File: config.mk
export PLATFORM = ihp-sg13g2
export DESIGN_NAME = mem_arbiter
export DESIGN_NICKNAME = d
export VERILOG_FILES = /design/src/rtl/mem_arbiter.sv
export SDC_FILE = /design/constraint.sdc
export NUM_CORES = 1
export LEC_CHECK = 0
export BUFFER_PORTS_ARGS = -buffer_cell sg13g2_buf_2
export CORE_UTILIZATION = 49
export DETAILED_ROUTE_END_ITERATION = 16
export HOLD_SLACK_MARGIN = 0.08
export PLACE_DENSITY = 0.89
export SYNTH_ARGS = -nofsm -noshare
export SYNTH_HDL_FRONTEND = slang
export SYNTH_SLANG_ARGS = --single-unit
File: constraint.sdc
create_clock -name i_clk -period 3 [get_ports i_clk]
set_clock_uncertainty 0.05 [all_clocks]
set_input_delay 0.6 -clock i_clk [delete_from_list [all_inputs] [get_ports i_clk]]
set_output_delay 0.6 -clock i_clk [all_outputs]
set_load 0.02 [all_outputs]
File: src/rtl/mem_arbiter.sv
// rtl/mem_arbiter.sv - two-port (core A, loader/DMA B) arbiter for the single-port data memory
// Optional MEM_ARB_FIXED_PRIO_EN: ST_ARB conflicts always go to port A instead of round-robin.
module mem_arbiter #(
    parameter int p_WORD_LEN = 16,
    parameter int p_ADDR_LEN = 10,
    parameter int p_MAX_LOCK = 8
) (
    input  logic                  i_clk,
    input  logic                  i_rst,

    input  logic                  i_a_req,
    input  logic                  i_a_wr_en,
    input  logic [15:0]           i_a_addr,
    input  logic [p_WORD_LEN-1:0] i_a_wr_data,
    output logic                  o_a_gnt,
    output logic                  o_a_rvalid,
    output logic [p_WORD_LEN-1:0] o_a_rd_data,

    input  logic                  i_b_req,
    input  logic                  i_b_wr_en,
    input  logic [15:0]           i_b_addr,
    input  logic [p_WORD_LEN-1:0] i_b_wr_data,
    input  logic                  i_b_lock,
    output logic                  o_b_gnt,
    output logic                  o_b_rvalid,
    output logic [p_WORD_LEN-1:0] o_b_rd_data,

    output logic [p_ADDR_LEN-1:0] o_mem_addr,
    output logic                  o_mem_wr_en,
    output logic [p_WORD_LEN-1:0] o_mem_wr_data,
    input  logic [p_WORD_LEN-1:0] i_mem_rd_data,
    output logic                  o_oob
);

    typedef enum logic [1:0] {
        ST_ARB   = 2'd0,
        ST_LOCK  = 2'd1,
        ST_YIELD = 2'd2
    } state_t;

    localparam int CNT_W = $clog2(p_MAX_LOCK + 1);
    localparam logic [CNT_W-1:0] MAX_CNT = CNT_W'(p_MAX_LOCK);

    state_t           state, state_nxt;
    logic [CNT_W-1:0] lock_cnt, lock_cnt_nxt;
    logic             gnt_a, gnt_b;
`ifndef MEM_ARB_FIXED_PRIO_EN
    logic             last_b, last_b_nxt;
`endif

    logic             any_gnt;
    logic             sel_wr_en;
    logic [15:0]      sel_addr;
    logic [p_WORD_LEN-1:0] sel_wr_data;
    logic             sel_oob;
    logic [p_WORD_LEN-1:0] rd_value;
    logic             a_read, b_read;

    always_comb begin
        gnt_a        = 1'b0;
        gnt_b        = 1'b0;
        state_nxt    = state;
        lock_cnt_nxt = lock_cnt;
`ifndef MEM_ARB_FIXED_PRIO_EN
        last_b_nxt   = last_b;
`endif
        unique case (state)
            ST_ARB: begin
                if (i_a_req && i_b_req) begin
`ifdef MEM_ARB_FIXED_PRIO_EN
                    gnt_a = 1'b1;
`else
                    gnt_a = last_b;
                    gnt_b = !last_b;
`endif
                end else begin
                    gnt_a = i_a_req;
                    gnt_b = i_b_req;
                end
                // The ST_ARB grant to B is the first beat of the burst
                if (gnt_b && i_b_lock) begin
                    lock_cnt_nxt = CNT_W'(1);
                    state_nxt    = (i_a_req && p_MAX_LOCK <= 1) ? ST_YIELD : ST_LOCK;
                end
            end
            ST_LOCK: begin
                gnt_b = i_b_req;
                if (!i_b_req || !i_b_lock) begin
                    state_nxt    = ST_ARB;
                    lock_cnt_nxt = '0;
                end else if (i_a_req) begin
                    lock_cnt_nxt = lock_cnt + CNT_W'(1);
                    if (lock_cnt_nxt >= MAX_CNT) begin
                        state_nxt = ST_YIELD;
                    end
                end
            end
            ST_YIELD: begin
                gnt_a        = i_a_req;
                state_nxt    = ST_ARB;
                lock_cnt_nxt = '0;
            end
            default: begin
                state_nxt    = ST_ARB;
                lock_cnt_nxt = '0;
            end
        endcase
`ifndef MEM_ARB_FIXED_PRIO_EN
        if (gnt_a) begin
            last_b_nxt = 1'b0;
        end else if (gnt_b) begin
            last_b_nxt = 1'b1;
        end
`endif
    end

    // Reset forces every combinational output low in the same cycle
    assign o_a_gnt = gnt_a & ~i_rst;
    assign o_b_gnt = gnt_b & ~i_rst;
    assign any_gnt = o_a_gnt | o_b_gnt;

    assign sel_addr    = o_b_gnt ? i_b_addr    : i_a_addr;
    assign sel_wr_en   = o_b_gnt ? i_b_wr_en   : i_a_wr_en;
    assign sel_wr_data = o_b_gnt ? i_b_wr_data : i_a_wr_data;
    assign sel_oob     = |(sel_addr >> p_ADDR_LEN);

    assign o_mem_addr    = any_gnt ? sel_addr[p_ADDR_LEN-1:0] : '0;
    assign o_mem_wr_data = any_gnt ? sel_wr_data : '0;
    assign o_mem_wr_en   = any_gnt & sel_wr_en & ~sel_oob;
    assign o_oob         = any_gnt & sel_oob;

    assign rd_value = sel_oob ? '0 : i_mem_rd_data;
    assign a_read   = o_a_gnt & ~i_a_wr_en;
    assign b_read   = o_b_gnt & ~i_b_wr_en;

    always_ff @(posedge i_clk or posedge i_rst) begin
        if (i_rst) begin
            state       <= ST_ARB;
            lock_cnt    <= '0;
`ifndef MEM_ARB_FIXED_PRIO_EN
            last_b      <= 1'b1;
`endif
            o_a_rvalid  <= 1'b0;
            o_b_rvalid  <= 1'b0;
            o_a_rd_data <= '0;
            o_b_rd_data <= '0;
        end else begin
            state      <= state_nxt;
            lock_cnt   <= lock_cnt_nxt;
`ifndef MEM_ARB_FIXED_PRIO_EN
            last_b     <= last_b_nxt;
`endif
            o_a_rvalid <= a_read;
            o_b_rvalid <= b_read;
            if (a_read) begin
                o_a_rd_data <= rd_value;
            end
            if (b_read) begin
                o_b_rd_data <= rd_value;
            end
        end
    end

endmodule

File: ihp-sg13g2_excerpts/config.mk
# Some lines of ihp-sg13g2/config.mk
# The design's config.mk overrides what is set with ?=.
export DONT_USE_CELLS += \
sg13g2_lgcp_1 \
sg13g2_sighold \
sg13g2_slgcp_1 \
sg13g2_dfrbp_2
export IO_PLACER_V ?= Metal2
export IO_PLACER_H ?= Metal3
export MIN_ROUTING_LAYER    ?= Metal2
export MAX_ROUTING_LAYER    ?= Metal5
File: ihp-sg13g2_excerpts/tech.lef
# Some lines of ihp-sg13g2/lef/sg13g2_tech.lef
LAYER Metal2
  TYPE ROUTING ;
  DIRECTION VERTICAL ;
  PITCH 0.48 ;
  WIDTH 0.20 ;
END Metal2
LAYER Metal3
  TYPE ROUTING ;
  DIRECTION HORIZONTAL ;
  PITCH 0.42 ;
  WIDTH 0.20 ;
END Metal3
LAYER Metal4
  TYPE ROUTING ;
  DIRECTION VERTICAL ;
  PITCH 0.48 ;
  WIDTH 0.20 ;
END Metal4
LAYER Metal5
  TYPE ROUTING ;
  DIRECTION HORIZONTAL ;
  PITCH 0.42 ;
  WIDTH 0.20 ;
END Metal5
# Some lines of ihp-sg13g2/lef/sg13g2_stdcell.lef
SITE CoreSite
  CLASS CORE ;
  SIZE 0.48 BY 3.78 ;
END CoreSite
File: ihp-sg13g2_excerpts/setRC.tcl
# Some lines of ihp-sg13g2/setRC.tcl
# Resistance in kohm and capacitance in pF, per um of wire. Final timing uses extracted values instead.
set_layer_rc -layer Metal2 -resistance 2.53519E-03 -capacitance 1.69121E-04
set_layer_rc -layer Metal3 -resistance 1.54329E-03 -capacitance 1.82832E-04
set_layer_rc -layer Metal4 -resistance 6.31424E-04 -capacitance 1.66454E-04
set_layer_rc -layer Metal5 -resistance 6.84051E-04 -capacitance 8.57431E-05
set_wire_rc -signal -resistance 2.07259E-03 -capacitance 1.73072E-04
set_wire_rc -clock -resistance 2.48603E-03 -capacitance 1.44812E-04
File: ihp-sg13g2_excerpts/cells.lib
/* Excerpt of the cell library that the flow read, with its values unchanged. Cells: for some kinds
   of gate, the type with the most instances after synthesis (run 1). It also covers part of the
   worst setup path after synthesis (run 1). Delay tables are given for some arcs of that path, cut
   to the rows and columns near its slews and loads. Other cells, attributes and tables are omitted.
   */
/* ihp-sg13g2/lib/sg13g2_stdcell_typ_1p20V_25C.lib */
library (sg13g2_stdcell_typ_1p20V_25C) {
  delay_model : table_lookup;
  capacitive_load_unit (1,pf);
  leakage_power_unit : "1pW";
  time_unit : "1ns";
  voltage_unit : "1V";
  nom_temperature : 25;
  nom_voltage : 1.2;
  operating_conditions (sg13g2_stdcell_typ_1p20V_25C) {
    process : 1;
    temperature : 25;
    voltage : 1.2;
  }
  lu_table_template (TIMING_DELAY_7x7ds1) {
    variable_1 : input_net_transition;
    variable_2 : total_output_net_capacitance;
  }
  cell (sg13g2_a21oi_1) {
    area : 9.072;
    pin (Y) {
      direction : "output";
      function : "!((A1*A2)+B1)";
      timing () {
        related_pin : "A1";
        timing_sense : negative_unate;
        timing_type : combinational;
        cell_rise (TIMING_DELAY_7x7ds1) {
          index_1 ("0.0186, 0.0966, 0.174");
          index_2 ("0.001, 0.0234");
          values ( \
            "0.0469102, 0.178703", \
            "0.0726478, 0.211162", \
            "0.0867366, 0.238452" \
          );
        }
      }
    }
    pin (A1) {
      direction : "input";
      capacitance : 0.00301392;
      rise_capacitance : 0.00298592;
      fall_capacitance : 0.00304192;
    }
    pin (A2) {
      direction : "input";
      capacitance : 0.00304949;
      rise_capacitance : 0.00309582;
      fall_capacitance : 0.00300316;
    }
    pin (B1) {
      direction : "input";
      capacitance : 0.00287829;
      rise_capacitance : 0.0029488;
      fall_capacitance : 0.00280779;
    }
  }
  cell (sg13g2_buf_8) {
    area : 23.5872;
    pin (X) {
      direction : "output";
      function : "A";
      timing () {
        related_pin : "A";
        timing_sense : positive_unate;
        timing_type : combinational;
        cell_rise (TIMING_DELAY_7x7ds1) {
          index_1 ("0.0186, 0.0966");
          index_2 ("0.001, 0.1872, 0.312");
          values ( \
            "0.0558704, 0.128711, 0.172578", \
            "0.0936785, 0.167695, 0.211413" \
          );
        }
      }
    }
    pin (A) {
      direction : "input";
      capacitance : 0.00856578;
      rise_capacitance : 0.00870885;
      fall_capacitance : 0.00842272;
    }
  }
  cell (sg13g2_dfrbpq_1) {
    area : 48.9888;
    cell_leakage_power : 510.516;
    pin (Q) {
      direction : "output";
      function : "IQ";
    }
    pin (CLK) {
      direction : "input";
      capacitance : 0.00276968;
      rise_capacitance : 0.00296935;
      fall_capacitance : 0.00253673;
    }
    pin (D) {
      direction : "input";
      capacitance : 0.00141962;
      rise_capacitance : 0.00140953;
      fall_capacitance : 0.00142972;
    }
    pin (RESET_B) {
      direction : "input";
      capacitance : 0.00508666;
      rise_capacitance : 0.00509659;
      fall_capacitance : 0.00507838;
    }
    ff (IQ,IQN) {
      clear : "RESET_B'";
      clocked_on : "CLK";
      next_state : "D";
    }
  }
  cell (sg13g2_inv_2) {
    area : 7.2576;
    pin (Y) {
      direction : "output";
      function : "!(A)";
      timing () {
        related_pin : "A";
        timing_sense : negative_unate;
        timing_type : combinational;
        cell_rise (TIMING_DELAY_7x7ds1) {
          index_1 ("0.0186, 0.0966");
          index_2 ("0.001, 0.0468");
          values ( \
            "0.0178818, 0.0843021", \
            "0.0336635, 0.126716" \
          );
        }
      }
    }
    pin (A) {
      direction : "input";
      capacitance : 0.00567488;
      rise_capacitance : 0.0057764;
      fall_capacitance : 0.00557335;
    }
  }
  cell (sg13g2_nand2_1) {
    area : 7.2576;
    cell_leakage_power : 81.2456;
    pin (Y) {
      direction : "output";
      function : "!(A*B)";
      timing () {
        related_pin : "B";
        timing_sense : negative_unate;
        timing_type : combinational;
        cell_fall (TIMING_DELAY_7x7ds1) {
          index_1 ("0.0186, 0.0966");
          index_2 ("0.001, 0.0234");
          values ( \
            "0.0350609, 0.128175", \
            "0.0596944, 0.16506" \
          );
        }
      }
    }
    pin (A) {
      direction : "input";
      capacitance : 0.00288593;
      rise_capacitance : 0.00292764;
      fall_capacitance : 0.00284422;
    }
    pin (B) {
      direction : "input";
      capacitance : 0.00297812;
      rise_capacitance : 0.00309603;
      fall_capacitance : 0.0028602;
    }
  }
  cell (sg13g2_nor2_2) {
    area : 10.8864;
    pin (Y) {
      direction : "output";
      function : "!(A+B)";
      timing () {
        related_pin : "B";
        timing_sense : negative_unate;
        timing_type : combinational;
        cell_fall (TIMING_DELAY_7x7ds1) {
          index_1 ("0.0186, 0.0966, 0.174");
          index_2 ("0.001, 0.0234");
          values ( \
            "0.0197571, 0.0476104", \
            "0.0386333, 0.0870498", \
            "0.0485818, 0.112864" \
          );
        }
      }
    }
    pin (A) {
      direction : "input";
      capacitance : 0.00580332;
      rise_capacitance : 0.0057576;
      fall_capacitance : 0.00584904;
    }
    pin (B) {
      direction : "input";
      capacitance : 0.00560432;
      rise_capacitance : 0.00575112;
      fall_capacitance : 0.00545751;
    }
  }
  cell (sg13g2_o21ai_1) {
    area : 9.072;
    cell_leakage_power : 126.64;
    pin (Y) {
      direction : "output";
      function : "!((A1+A2)*B1)";
    }
    pin (A1) {
      direction : "input";
      capacitance : 0.00337155;
      rise_capacitance : 0.00346418;
      fall_capacitance : 0.00327892;
    }
    pin (A2) {
      direction : "input";
      capacitance : 0.0033406;
      rise_capacitance : 0.00352754;
      fall_capacitance : 0.00315366;
    }
    pin (B1) {
      direction : "input";
      capacitance : 0.00320963;
      rise_capacitance : 0.00329962;
      fall_capacitance : 0.00311964;
    }
  }
  cell (sg13g2_or3_1) {
    area : 12.7008;
    pin (X) {
      direction : "output";
      function : "(A+B+C)";
      timing () {
        related_pin : "B";
        timing_sense : positive_unate;
        timing_type : combinational;
        cell_fall (TIMING_DELAY_7x7ds1) {
          index_1 ("0.0186, 0.0966");
          index_2 ("0.001, 0.0234");
          values ( \
            "0.128107, 0.203094", \
            "0.156272, 0.231527" \
          );
        }
      }
    }
    pin (A) {
      direction : "input";
      capacitance : 0.00259423;
      rise_capacitance : 0.00260481;
      fall_capacitance : 0.00258366;
    }
    pin (B) {
      direction : "input";
      capacitance : 0.00252763;
      rise_capacitance : 0.00256438;
      fall_capacitance : 0.00249088;
    }
    pin (C) {
      direction : "input";
      capacitance : 0.00240308;
      rise_capacitance : 0.00249939;
      fall_capacitance : 0.00230678;
    }
  }
}
Word-level counts from Yosys, hierarchy flattened
Index checks and enable logic that the tools add are counted.

Register bits after elaboration: 41. Input bits: 87. Logic and storage cells: 59.

Bitwise gates (word level): 12. $lt $le $gt $ge: 1. Equality and inequality tests: 5. Muxes and demuxes: 22. Reductions and logical operators: 11. Add/subtract/negate cells: 1.

Operators with widths (count): 16-bit 2-to-1 mux (4); 4-bit 2-to-1 mux (3); 10-bit 2-to-1 mux (1); 2-bit 2-to-1 mux (4); 4-bit case mux with 2 select lines (1); 1-bit AND (7); 1-bit 2-to-1 mux (6); 3-bit != test, second input constant (2); 6-bit OR reduction (1); 4-bit by 1-bit adder with 4-bit output, second input constant (1); 4-bit >= comparator, second input constant (1); 1-bit inverter (4); 1-bit case mux with 2 select lines (2); 2-bit case mux with 2 select lines (1); 1-bit zero test (3); 3-bit AND reduction (1); 2-bit by 1-bit == test with 1-bit output, second input constant (1); 2-bit == test, second input constant (1); 1-bit logical AND (2); 2-bit zero test (1); 2-bit != test, second input constant (1); 2-bit AND reduction (1); 2-bit nonzero test (1); 1-bit logical OR (1); 1-bit OR (1).

Depth between registers and ports, before layout
Gate-level depths: netlist (run 1).

Word-level depth: 9. Depth in mapped cells: 10. Mapped depth without buffers: 6.

Worst setup path after synthesis (run 1)
No wires, ideal clock.

Kind: input -> output. Start: in i_a_req. End: out o_mem_addr[3]. Data arrival time: 1.422 ns. Stages: 10. Slack: 0.928 ns. Path buffers: 4. Cell sequence: buf_8 > nand2b_2 > nor2_2 > or3_1 > buf_8 > inv_2 > buf_8 > buf_4 > nand2_1 > a21oi_1.

Cells in the longest elaborated chain, start to end: 7. Elaborated cells between the ends (all ways): 11. Classes of those cells: mux: 7; bitwise: 3; reduce/logical: 1.

RTL lines: start: declaration (RTL line 11) `input logic i_a_req,`; 1-bit logical AND (RTL line 69) `if (i_a_req && i_b_req) begin`; 1-bit 2-to-1 mux (RTL line 69); 1-bit 2-to-1 mux (RTL line 67) `unique case (state)`; 1-bit case mux with 2 select lines (RTL line 67); 1-bit AND (RTL line 119) `assign o_b_gnt = gnt_b & ~i_rst;`; 16-bit 2-to-1 mux or 1-bit OR (tied branches) (RTL line 122, 120); 10-bit 2-to-1 mux (*) (RTL line 127) `assign o_mem_addr = any_gnt ? sel_addr[p_ADDR_LEN-1:0] : '0;`; end: declaration (RTL line 28) `output logic [p_ADDR_LEN-1:0] o_mem_addr,`.

Every way passes the cells marked *; elsewhere a longest branch is shown, timed or not. The select of a mux whose other input is x is not followed.

Final worst setup path (run 1)
Start: in i_a_req. End: out o_mem_wr_data[6].

Cells in the longest elaborated chain, start to end: 7. Elaborated cells between the ends (all ways): 11. Classes of those cells: mux: 7; bitwise: 3; reduce/logical: 1.

RTL lines: 1-bit logical AND (RTL line 69); 1-bit 2-to-1 mux (RTL line 69); 1-bit 2-to-1 mux (RTL line 67); 1-bit case mux with 2 select lines (RTL line 67); 1-bit AND (RTL line 119); 16-bit 2-to-1 mux or 1-bit OR (tied branches) (RTL line 124, 120); 16-bit 2-to-1 mux (*) (RTL line 128) `assign o_mem_wr_data = any_gnt ? sel_wr_data : '0;`; end: declaration (RTL line 30) `output logic [p_WORD_LEN-1:0] o_mem_wr_data,`.

Marked as above.

Use of the excerpt's cells after synthesis (run 1)
Cells by type: nand2_1 (count 83, area of all instances 602.4 µm²); dfrbpq_1 (count 41, area of all instances 2008.5 µm²); o21ai_1 (count 38, area of all instances 344.7 µm²); a21oi_1 (count 30, area of all instances 272.2 µm²); buf_8 (count 4, area of all instances 94.3 µm²); nor2_2 (count 2, area of all instances 21.8 µm²); or3_1 (count 1, area of all instances 12.7 µm²); inv_2 (count 1, area of all instances 7.3 µm²); types not in the excerpt (21) (count 80, area of all instances 725.7 µm²); total (count 280, area of all instances 4089.6 µm²).

Slew, load and delay along the worst setup path after synthesis (run 1)
No wires, ideal clock.

Kind: input -> output. Input arrival: 0.6000 ns.

Arc by arc: buf_8 (pins A to X, edge in and out fall to fall, input slew 0.0000 ns, fanout 9, load capacitance 0.0296 pF, arc delay 0.0642 ns); nand2b_2 (pins B to Y, edge in and out fall to rise, input slew 0.0260 ns, fanout 4, load capacitance 0.0140 pF, arc delay 0.0414 ns); nor2_2 (pins B to Y, edge in and out rise to fall, input slew 0.0487 ns, fanout 3, load capacitance 0.0075 pF, arc delay 0.0374 ns); or3_1 (pins B to X, edge in and out fall to fall, input slew 0.0349 ns, fanout 1, load capacitance 0.0084 pF, arc delay 0.1589 ns); buf_8 (pins A to X, edge in and out fall to fall, input slew 0.0511 ns, fanout 10, load capacitance 0.0323 pF, arc delay 0.0896 ns); inv_2 (pins A to Y, edge in and out fall to rise, input slew 0.0286 ns, fanout 2, load capacitance 0.0114 pF, arc delay 0.0357 ns); buf_8 (pins A to X, edge in and out rise to rise, input slew 0.0322 ns, fanout 10, load capacitance 0.0334 pF, arc delay 0.0752 ns); buf_4 (pins A to X, edge in and out rise to rise, input slew 0.0306 ns, fanout 10, load capacitance 0.0310 pF, arc delay 0.1018 ns); nand2_1 (pins B to Y, edge in and out rise to fall, input slew 0.0480 ns, fanout 1, load capacitance 0.0030 pF, arc delay 0.0532 ns); a21oi_1 (pins A1 to Y, edge in and out fall to rise, input slew 0.0329 ns, fanout 1, load capacitance 0.0200 pF, arc delay 0.1644 ns).

Data arrival time: 1.4218 ns. Data required time: 2.3500 ns. Slack: 0.9282 ns.

==> impl_metrics.tcl, run 1 <==
set metrics [dict create \
    dp_hpwl_um 9950 \
    antenna_found_initial 0 \
    io_buffers 150 \
    vdd_ir_drop_max_mv 2.06 \
    worstPathArrival_ps 1570 \
    report.final.slew_viol_count 0 \
    drv_fanout 0 \
    holdPathStages 2 \
    synth_cells 280 \
    fin_hold_ws_ps 239 \
    grt_max_degree 9 \
    die_h_um 126 \
    gr-total-overflow 0 \
    synth_seq_cells 41 \
    syn2layout_area_growth_pct 36.6 \
    drt-initial-drc-count 207 \
    ant_nets 0 \
    grt_pass1_wl_um 17100 \
    num_rows 23 \
    cts_buffer_depth 2 \
    worstSetupStartpointType "input port" \
    nets 537 \
    yosysTopAreaCell "dfrbpq_1" \
    slew_headroom_pct 82.4 \
    drtPass1Iterations 4 \
    synth-main-ff-cell "dfrbpq_1" \
    critPathRequiredTime_ps 2350 \
    final.min_clock_period_ps 2220 \
    postSynthAreaPerCell_um2 14.6 \
    crit_path_max_fanout 8 \
    hold_end "o_a_rd_data[6]" \
    root_buffer "buf_4" \
    cellLeakagePower_nw 180 \
    seqCellArea_um2 2010 \
    vias 2517 \
    nWellTaps 0 \
    wl_per_cell_um 25.6 \
    clock_latency_ps 220 \
    final.period_utilization_pct 74.1 \
    r2r_slack_ps 1330 \
    ys_top_cells_by_count "nand2_1 (83), dfrbpq_1 (41), o21ai_1 (38), a21oi_1 (30), inv_1 (25)" \
    viasPerCell 5.53 \
    hp-start "o_a_rd_data[6]" \
    p_per_area_nw_per_um2 210 \
    multiInputGateArea_um2 1720 \
    cts_tree "done" \
    path_clk_slew_ps 40 \
    cts_resized 0 \
    synth.area.top_cells "dfrbpq_1 (49%), nand2_1 (15%), o21ai_1 (8.4%), a21oi_1 (6.7%), inv_1 (3.3%)" \
    hold_buffers 0 \
    use_metal3_pct 13.0 \
    die_w_um 126 \
    ios 151 \
    crit_type "input port to output port" \
    drcViolationCount 0 \
    yosysMostFrequentCell "nand2_1" \
    worst_setup_path_end_kind "output port" \
    drive_above_1_share_pct 36.3 \
    dieArea_um2 16000 \
    hold_class "flop to flop" \
    status "completed" \
    numCtsBuffers 9 \
    worstMarginPinSlew_ps 440 \
    drv_cap 0 \
    setup_viol 0 \
    fmax_ghz 0.450 \
    yosysTopAreaCellShare_pct 49.1 \
    totalWireLength_um 11700 \
    rr_startpoint "state[1]" \
    top_usage_layer "Metal2" \
    reg2reg_depth 6 \
    cts_setup_buffers 0 \
    rsz0062_at_grt "no" \
    antennaDiodeCount 0 \
    place_congestion 0.508 \
    yosysSeqAreaShare_pct 49.1 \
    ys_warn_count 1 \
    rr_endpoint "o_a_rd_data[4]" \
    cts.sinks 41 \
    synth.distinct_cells 29 \
    tns_ps 0 \
    grtUsageTotal_pct 9.75 \
    syn_nets 367 \
    design.core.area_um2 7890 \
    netlist_area_um2 4090 \
    n_fill_cell 387 \
    grt_pass1_vias 2414 \
    metal4_usage_pct 0 \
    start_util_pct 51.9 \
    htreeDepth 3 \
    metal2_usage_pct 27.9 \
    hold_viol 0 \
]
-- final cells by class --
cell class / instances / area share [%]
clock buffers: 9 / 2.34
clock inverters: 7 / 0.682
flip-flops and latches: 41 / 35.9
inverters: 26 / 2.56
repair buffers: 176 / 27.7
multi-input cells: 196 / 30.7
-- worst max-delay path, stage by stage --
cell and delay (ps):
buf_2 60, nand2b_2 70, nor2_2 80, or3_1 110
buf_1 150, buf_1 190, nand2_1 90, a21oi_1 90
buf_2 120
-- worst max-delay path by stage --
stage          startpoint           endpoint  slack [ps]  cells past startpoint
6_report          i_a_req   o_mem_wr_data[6]         780                      9
4_1_cts           i_a_req  o_mem_wr_data[14]         760                      9
5_1_grt           i_a_req      o_mem_addr[5]         660                      9
3_5_place_dp      i_a_req   o_mem_wr_data[6]         770                      9
2_1_floorplan     i_a_req      o_mem_addr[3]         930                     10
3_3_place_gp      i_b_req      o_mem_addr[7]         830                      8
-- cells in the final DEF, fill, tap and decap left out, types with 9 or more instances in the layout --
cell / synthesis / final
a21oi_1: 30 / 30
buf_1: 8 / 26
buf_2: 1 / 150
buf_4: 4 / 9
dfrbpq_1: 41 / 41
inv_1: 25 / 32
nand2_1: 83 / 83
o21ai_1: 38 / 38
-- kinds of logic (layout without fill, tap and decap cells) --
family / Yosys count / after routing / synth area share (%)
buf+inv: 43 / 218 / 8.87
xor+xnor: 1 / 1 / 0.355
simple gates: 118 / 118 / 23.5
flops: 41 / 41 / 49.1
mux: 2 / 2 / 0.887
compound gates: 75 / 75 / 17.3
-- metal layers --
layer   wire length [µm]  part of all wire (%)
Metal2              6920                    59
Metal3              4500                    39
Metal4               253                   2.2
Metal5                 0                     0
-- power breakdown --
part / total, mW / switching [mW] / internal [mW]
clock: 0.245 / 0.128 / 0.117
combinational: 0.164 / 0.0915 / 0.0727
sequential: 0.765 / 0.00859 / 0.757
total: 1.17 / 0.228 / 0.947
-- through the flow --
| step | utilization (%) | instances | worst slack (ps) | cell area [µm²] | power [mW] |
|---|---|---|---|---|---|
| after floorplan | - | 280 | 928 | 4090 | 0.862 |
| after global placement | 68.7 | 439 | 827 | 5420 | 0.933 |
| after detailed placement | 68.7 | 439 | 768 | 5420 | 0.938 |
| after CTS | 70.9 | 455 | 764 | 5590 | 1.18 |
| after global routing | 70.9 | 455 | 660 | 5590 | 1.21 |
| final | 70.9 | 455 | 776 | 5590 | 1.17 |
-- flip-flops by register name (all words and copies together) (netlist names) --
signal	cells
o_b_rvalid	1
o_a_rvalid	1
lock_cnt	4
last_b	1
o_b_rd_data	16
o_a_rd_data	16
state	2
Note: power is estimated with default switching activity, not from simulation.
==> run 2, diff against run 1 <==
--- a/config.mk
+++ b/config.mk
@@ -6,10 +6,10 @@
 export NUM_CORES = 1
 export LEC_CHECK = 0
 export BUFFER_PORTS_ARGS = -buffer_cell sg13g2_buf_2
-export CORE_UTILIZATION = 49
+export CORE_UTILIZATION = 45
 export DETAILED_ROUTE_END_ITERATION = 16
 export HOLD_SLACK_MARGIN = 0.08
-export PLACE_DENSITY = 0.89
+export PLACE_DENSITY = 0.82
 export SYNTH_ARGS = -nofsm -noshare
 export SYNTH_HDL_FRONTEND = slang
 export SYNTH_SLANG_ARGS = --single-unit
==> constraint.sdc (replaced) <==
create_clock -name i_clk -period 2.2 [get_ports i_clk]
set_clock_uncertainty 0.05 [all_clocks]
set_input_delay 0.44 -clock i_clk [delete_from_list [all_inputs] [get_ports i_clk]]
set_output_delay 0.44 -clock i_clk [all_outputs]
set_load 0.02 [all_outputs]
==> impl_metrics.tcl, run 2 (synthesis results as in run 1) <==
set metrics [dict create \
    die_h_um 130 \
    post-route-util_pct 65.1 \
    wl_per_cell_um 24.8 \
    final.period_utilization_pct 91.9 \
    vias 2467 \
    r2r_slack_ps 650 \
    drv_cap 0 \
    critical_path.max_stage_delay_ps 250 \
    cpMostUsedCell "buf_1" \
    antenna_found_initial 0 \
    drt-initial-drc-count 198 \
    n_fill_cell 467 \
    fin_hold_ws_ps 233 \
    hold_viol 0 \
    ios 151 \
    drv_fanout 0 \
    hp-start "o_a_rd_data[14]" \
    dp_hpwl_um 9870 \
    rr_startpoint "state[1]" \
    cts_tree "done" \
    rsz0062_at_grt "no" \
    cts.sinks 41 \
    status "completed" \
    p_per_area_nw_per_um2 285 \
    grt_pass1_vias 2481 \
    die_w_um 130 \
    place_congestion 0.593 \
    worstSetupStartpointType "flop" \
    totalWireLength_um 11400 \
    total_power_mw 1.60 \
    nets 540 \
    final.min_clock_period_ps 2020 \
    holdPathStages 2 \
    layout_commonest_cell "buf_2" \
    setup_viol 0 \
    path_clk_slew_ps 40 \
    cpMaxStageDelayCell "or3_2" \
    grt_pass1_wl_um 17200 \
    crit_type "flop to output port" \
    worstPathArrival_ps 1530 \
    start_util_pct 47.4 \
    cp_cell_sequence "nand2b_1 -> or3_2 -> inv_2 -> buf_1 -> buf_1 -> nand2_1 -> a21oi_1 -> buf_2" \
    drtPass1Iterations 4 \
    gr-total-overflow 0 \
    tns_ps 0 \
    dieArea_um2 17000 \
    reg2reg_depth 6 \
    syn2layout_area_growth_pct 37.2 \
    hold_class "flop to flop" \
    htreeDepth 3 \
    ant_nets 0 \
    fmax_ghz 0.495 \
    vdd_ir_drop_max_mv 4.45 \
    root_buffer "buf_4" \
    top_regs "o_a_rd_data x16, o_b_rd_data x16, lock_cnt x4" \
    grtUsageTotal_pct 8.94 \
    slew_headroom_pct 89.0 \
    drive_above_1_share_pct 36.2 \
    crit_path_max_fanout 8 \
    clock_latency_ps 220 \
    num_rows 24 \
    nWellTaps 0 \
    report.final.slew_viol_count 0 \
    numCtsBuffers 9 \
    cts_buffer_depth 2 \
    design.core.area_um2 8620 \
    worst_setup_path_end_kind "output port" \
    viasPerCell 5.39 \
    layout_common_cells "buf_2 (150), nand2_1 (83), dfrbpq_1 (41), o21ai_1 (38), inv_1 (32)" \
    worstMarginPinSlew_ps 277 \
    cellLeakagePower_nw 220 \
    hold_end "o_a_rd_data[14]" \
    critPathRequiredTime_ps 1710 \
    io_buffers 150 \
    grt_max_degree 9 \
    drcViolationCount 0 \
    rr_endpoint "o_a_rd_data[5]" \
    antennaDiodeCount 0 \
]
run 2: changes by cell type in the layout (fill, tap and decap cells not counted), sizes merged:
cell and change:
buf +3
run 2: area by class of cell:
cell class	instances	area, µm²	share of cell area, %
Sequential cell	41	2010	35.8
Multi-Input combinational cell	196	1720	30.6
Timing Repair Buffer	179	1570	28.0
Inverter	26	143	2.55
Clock buffer	9	131	2.33
Clock inverter	7	38.1	0.679
run 2: power breakdown:
group / switching (mW) / internal, mW / total [mW]
combinational: 0.126 / 0.100 / 0.226
clock: 0.168 / 0.160 / 0.327
sequential: 0.0116 / 1.03 / 1.04
total: 0.305 / 1.29 / 1.60
run 2: per-stage QoR:
step	area [µm²]	worst slack, ps	instances
2_1_floorplan	4090	448	280
3_3_place_gp	5440	272	442
3_5_place_dp	5440	186	442
4_1_cts	5610	165	458
5_1_grt	5610	8.66	458
6_report	5610	178	458
run 2: layer usage:
| layer | global-route usage (%) | wire, µm | up-vias | part of all wire [%] |
|---|---|---|---|---|
| Metal1 | - | - | 1300 | - |
| Metal2 | 25.6 | 6790 | 1127 | 60 |
| Metal3 | 12.0 | 4340 | 40 | 38 |
| Metal4 | 0 | 227 | 0 | 2.0 |
| Metal5 | 0 | 0 | - | 0 |
run 2: how the worst max path moves through the flow:
stage | start | endpoint | slack (ps) | cells past startpoint
final | state[1] | o_mem_wr_data[7] | 180 | 8
after global routing | state[1] | o_mem_wr_data[13] | 9 | 8
after CTS | state[1] | o_mem_wr_data[7] | 170 | 8
after detailed placement | i_b_req | o_mem_wr_data[7] | 190 | 9
after global placement | i_b_req | o_mem_wr_data[11] | 270 | 9
after floorplan | i_a_req | o_mem_addr[3] | 450 | 10
run 2: worst max-delay path: cells and delay by family, from the launching register on:
kind | cells | cell delay [ps]
flops | 1 | 240
compound gates | 1 | 80
buf+inv | 4 | 460
simple gates | 3 | 530
run 2: what timing repair did:
action | CTS | global route
hold buffers | 0 | 0
setup endpoints to repair | 0 | 1
setup buffers | 0 | 0
resized for setup | 0 | 1
==> run 3, diff against run 2 <==
--- a/config.mk
+++ b/config.mk
@@ -6,10 +6,10 @@
 export NUM_CORES = 1
 export LEC_CHECK = 0
 export BUFFER_PORTS_ARGS = -buffer_cell sg13g2_buf_2
-export CORE_UTILIZATION = 45
+export CORE_UTILIZATION = 49
 export DETAILED_ROUTE_END_ITERATION = 16
 export HOLD_SLACK_MARGIN = 0.08
-export PLACE_DENSITY = 0.82
+export PLACE_DENSITY = 0.85
 export SYNTH_ARGS = -nofsm -noshare
 export SYNTH_HDL_FRONTEND = slang
 export SYNTH_SLANG_ARGS = --single-unit
==> constraint.sdc (replaced) <==
create_clock -name i_clk -period 2.5 [get_ports i_clk]
set_clock_uncertainty 0.05 [all_clocks]
set_input_delay 0.5 -clock i_clk [delete_from_list [all_inputs] [get_ports i_clk]]
set_output_delay 0.5 -clock i_clk [all_outputs]
set_load 0.02 [all_outputs]
==> impl_metrics.tcl, run 3 (synthesis results as in run 1) <==
set metrics [dict create \
    drt-initial-drc-count 201 \
    clock_latency_ps 230 \
    viasPerCell 5.58 \
    cts_tree "done" \
    seqCellArea_um2 2010 \
    cp_cell_sequence "buf_2 -> nand2b_2 -> nor2_2 -> or3_1 -> buf_1 -> buf_1 -> nand2_1 -> a21oi_1 -> buf_2" \
    num_rows 23 \
    routed-wl-metal3_um 4560 \
    hold_class "flop to flop" \
    cts_setup_buffers 0 \
    drt-metal2-wl_um 6620 \
    wl_per_cell_um 25.5 \
    htreeDepth 3 \
    numCtsBuffers 9 \
    critPathRequiredTime_ps 1950 \
    crit_type "input port to output port" \
    cts_buffer_depth 2 \
    multiInputGateArea_um2 1720 \
    io_buffers 150 \
    total_power_mw 1.42 \
    n_fill_cell 383 \
    slew_headroom_pct 82.3 \
    final.min_clock_period_ps 2120 \
    worst_setup_path_end_kind "output port" \
    top_regs "o_a_rd_data x16, o_b_rd_data x16, lock_cnt x4" \
    drcViolationCount 0 \
    grtUsageTotal_pct 9.71 \
    grt_pass1_vias 2391 \
    die_h_um 126 \
    rsz0062_at_grt "no" \
    drv_fanout 0 \
    dieArea_um2 16000 \
    syn2layout_area_growth_pct 36.8 \
    worstSetupStartpointType "input port" \
    grt_max_degree 9 \
    wl_metal4_um 441 \
    root_buffer "buf_4" \
    drive_above_1_share_pct 36.2 \
    worstMarginPinSlew_ps 443 \
    cts_resized 0 \
    start_util_pct 51.9 \
    worstPathArrival_ps 1570 \
    drv_cap 0 \
    hold_viol 0 \
    layout_common_cells "buf_2 (150), nand2_1 (83), dfrbpq_1 (41), o21ai_1 (38), inv_1 (32)" \
    nets 538 \
    status "completed" \
    cpLargestDelayFamily "buffers and inverters" \
    gr-total-overflow 0 \
    p_per_area_nw_per_um2 253 \
    dp_hpwl_um 9830 \
    place_congestion 0.522 \
    cellLeakagePower_nw 180 \
    setup_viol 0 \
    crit_path_max_fanout 8 \
    totalWireLength_um 11600 \
    ios 151 \
    nWellTaps 0 \
    drtPass1Iterations 4 \
    antennaDiodeCount 0 \
    crit_buf_inv 4 \
    layout_commonest_cell "buf_2" \
    path_clk_slew_ps 40 \
    report.final.slew_viol_count 0 \
    die_w_um 126 \
    cts.sinks 41 \
    critical_path.max_stage_delay_ps 190 \
    vdd_ir_drop_max_mv 7.18 \
    hold_buffers 0 \
    vias 2544 \
    cpMaxStageDelayCell "buf_1" \
    tns_ps 0 \
    design.core.area_um2 7890 \
    ant_nets 0 \
    fmax_ghz 0.471 \
    final.period_utilization_pct 84.9 \
    grt_pass1_wl_um 16900 \
    antenna_found_initial 0 \
]
run 3: cell count changes in the layout (fill, tap and decap cells not counted):
cell	change
buf_1	-2
or3_1	+1
or3_2	-1
run 3: path summary, 6_finish.rpt:
check                                    start                to  slack [ps]  cells past startpoint
worst max-delay path                   i_a_req  o_mem_wr_data[6]         380                      9
worst min-delay path            o_a_rd_data[6]    o_a_rd_data[6]         240                      2
worst max register to register        state[1]    o_a_rd_data[5]         710                      6
worst min register to register  o_a_rd_data[6]    o_a_rd_data[6]         240                      2
max in group asynchronous                i_rst    o_a_rd_data[5]        1180                      5
min in group asynchronous                i_rst            last_b         550                      2
run 3: worst min-delay path: cells and delay by family (launching register included):
family           cells  cell delay, ps
AO/OA/AOI/OAI        1              40
flip-flops           1             180
AND/OR/NAND/NOR      1              30
run 3: power by group:
| part | total, mW | switching [mW] | internal, mW |
|---|---|---|---|
| Combinational | 0.199 | 0.112 | 0.0875 |
| Clock | 0.300 | 0.159 | 0.141 |
| Sequential | 0.919 | 0.0106 | 0.908 |
| Total | 1.42 | 0.281 | 1.14 |
run 3: per-layer routing:
layer	GRT usage [%]	vias to the layer above	share of wire, %
Metal5	0	-	0
Metal4	0.238	0	3.8
Metal3	12.7	77	39
Metal2	27.8	1175	57
Metal1	-	1292	-
run 3: area by class of cell:
cell class / count / share of cell area [%]
multi-input combinational: 196 / 30.7
timing repair buffer: 177 / 27.8
inverter: 26 / 2.56
sequential: 41 / 35.9
clock buffer: 9 / 2.33
clock inverter: 7 / 0.681
run 3: per-stage QoR:
step / worst slack [ps] / instances / instance area [µm²] / hold WS [ps] / utilization (%)
CTS: 382 / 456 / 5600 / 238 / 70.9
finish: 378 / 456 / 5600 / 236 / 70.9
floorplan: 628 / 280 / 4090 / 235 / -
global placement: 480 / 440 / 5430 / 221 / 68.8
detailed placement: 384 / 440 / 5430 / 225 / 68.8
global route: 257 / 456 / 5600 / 249 / 70.9
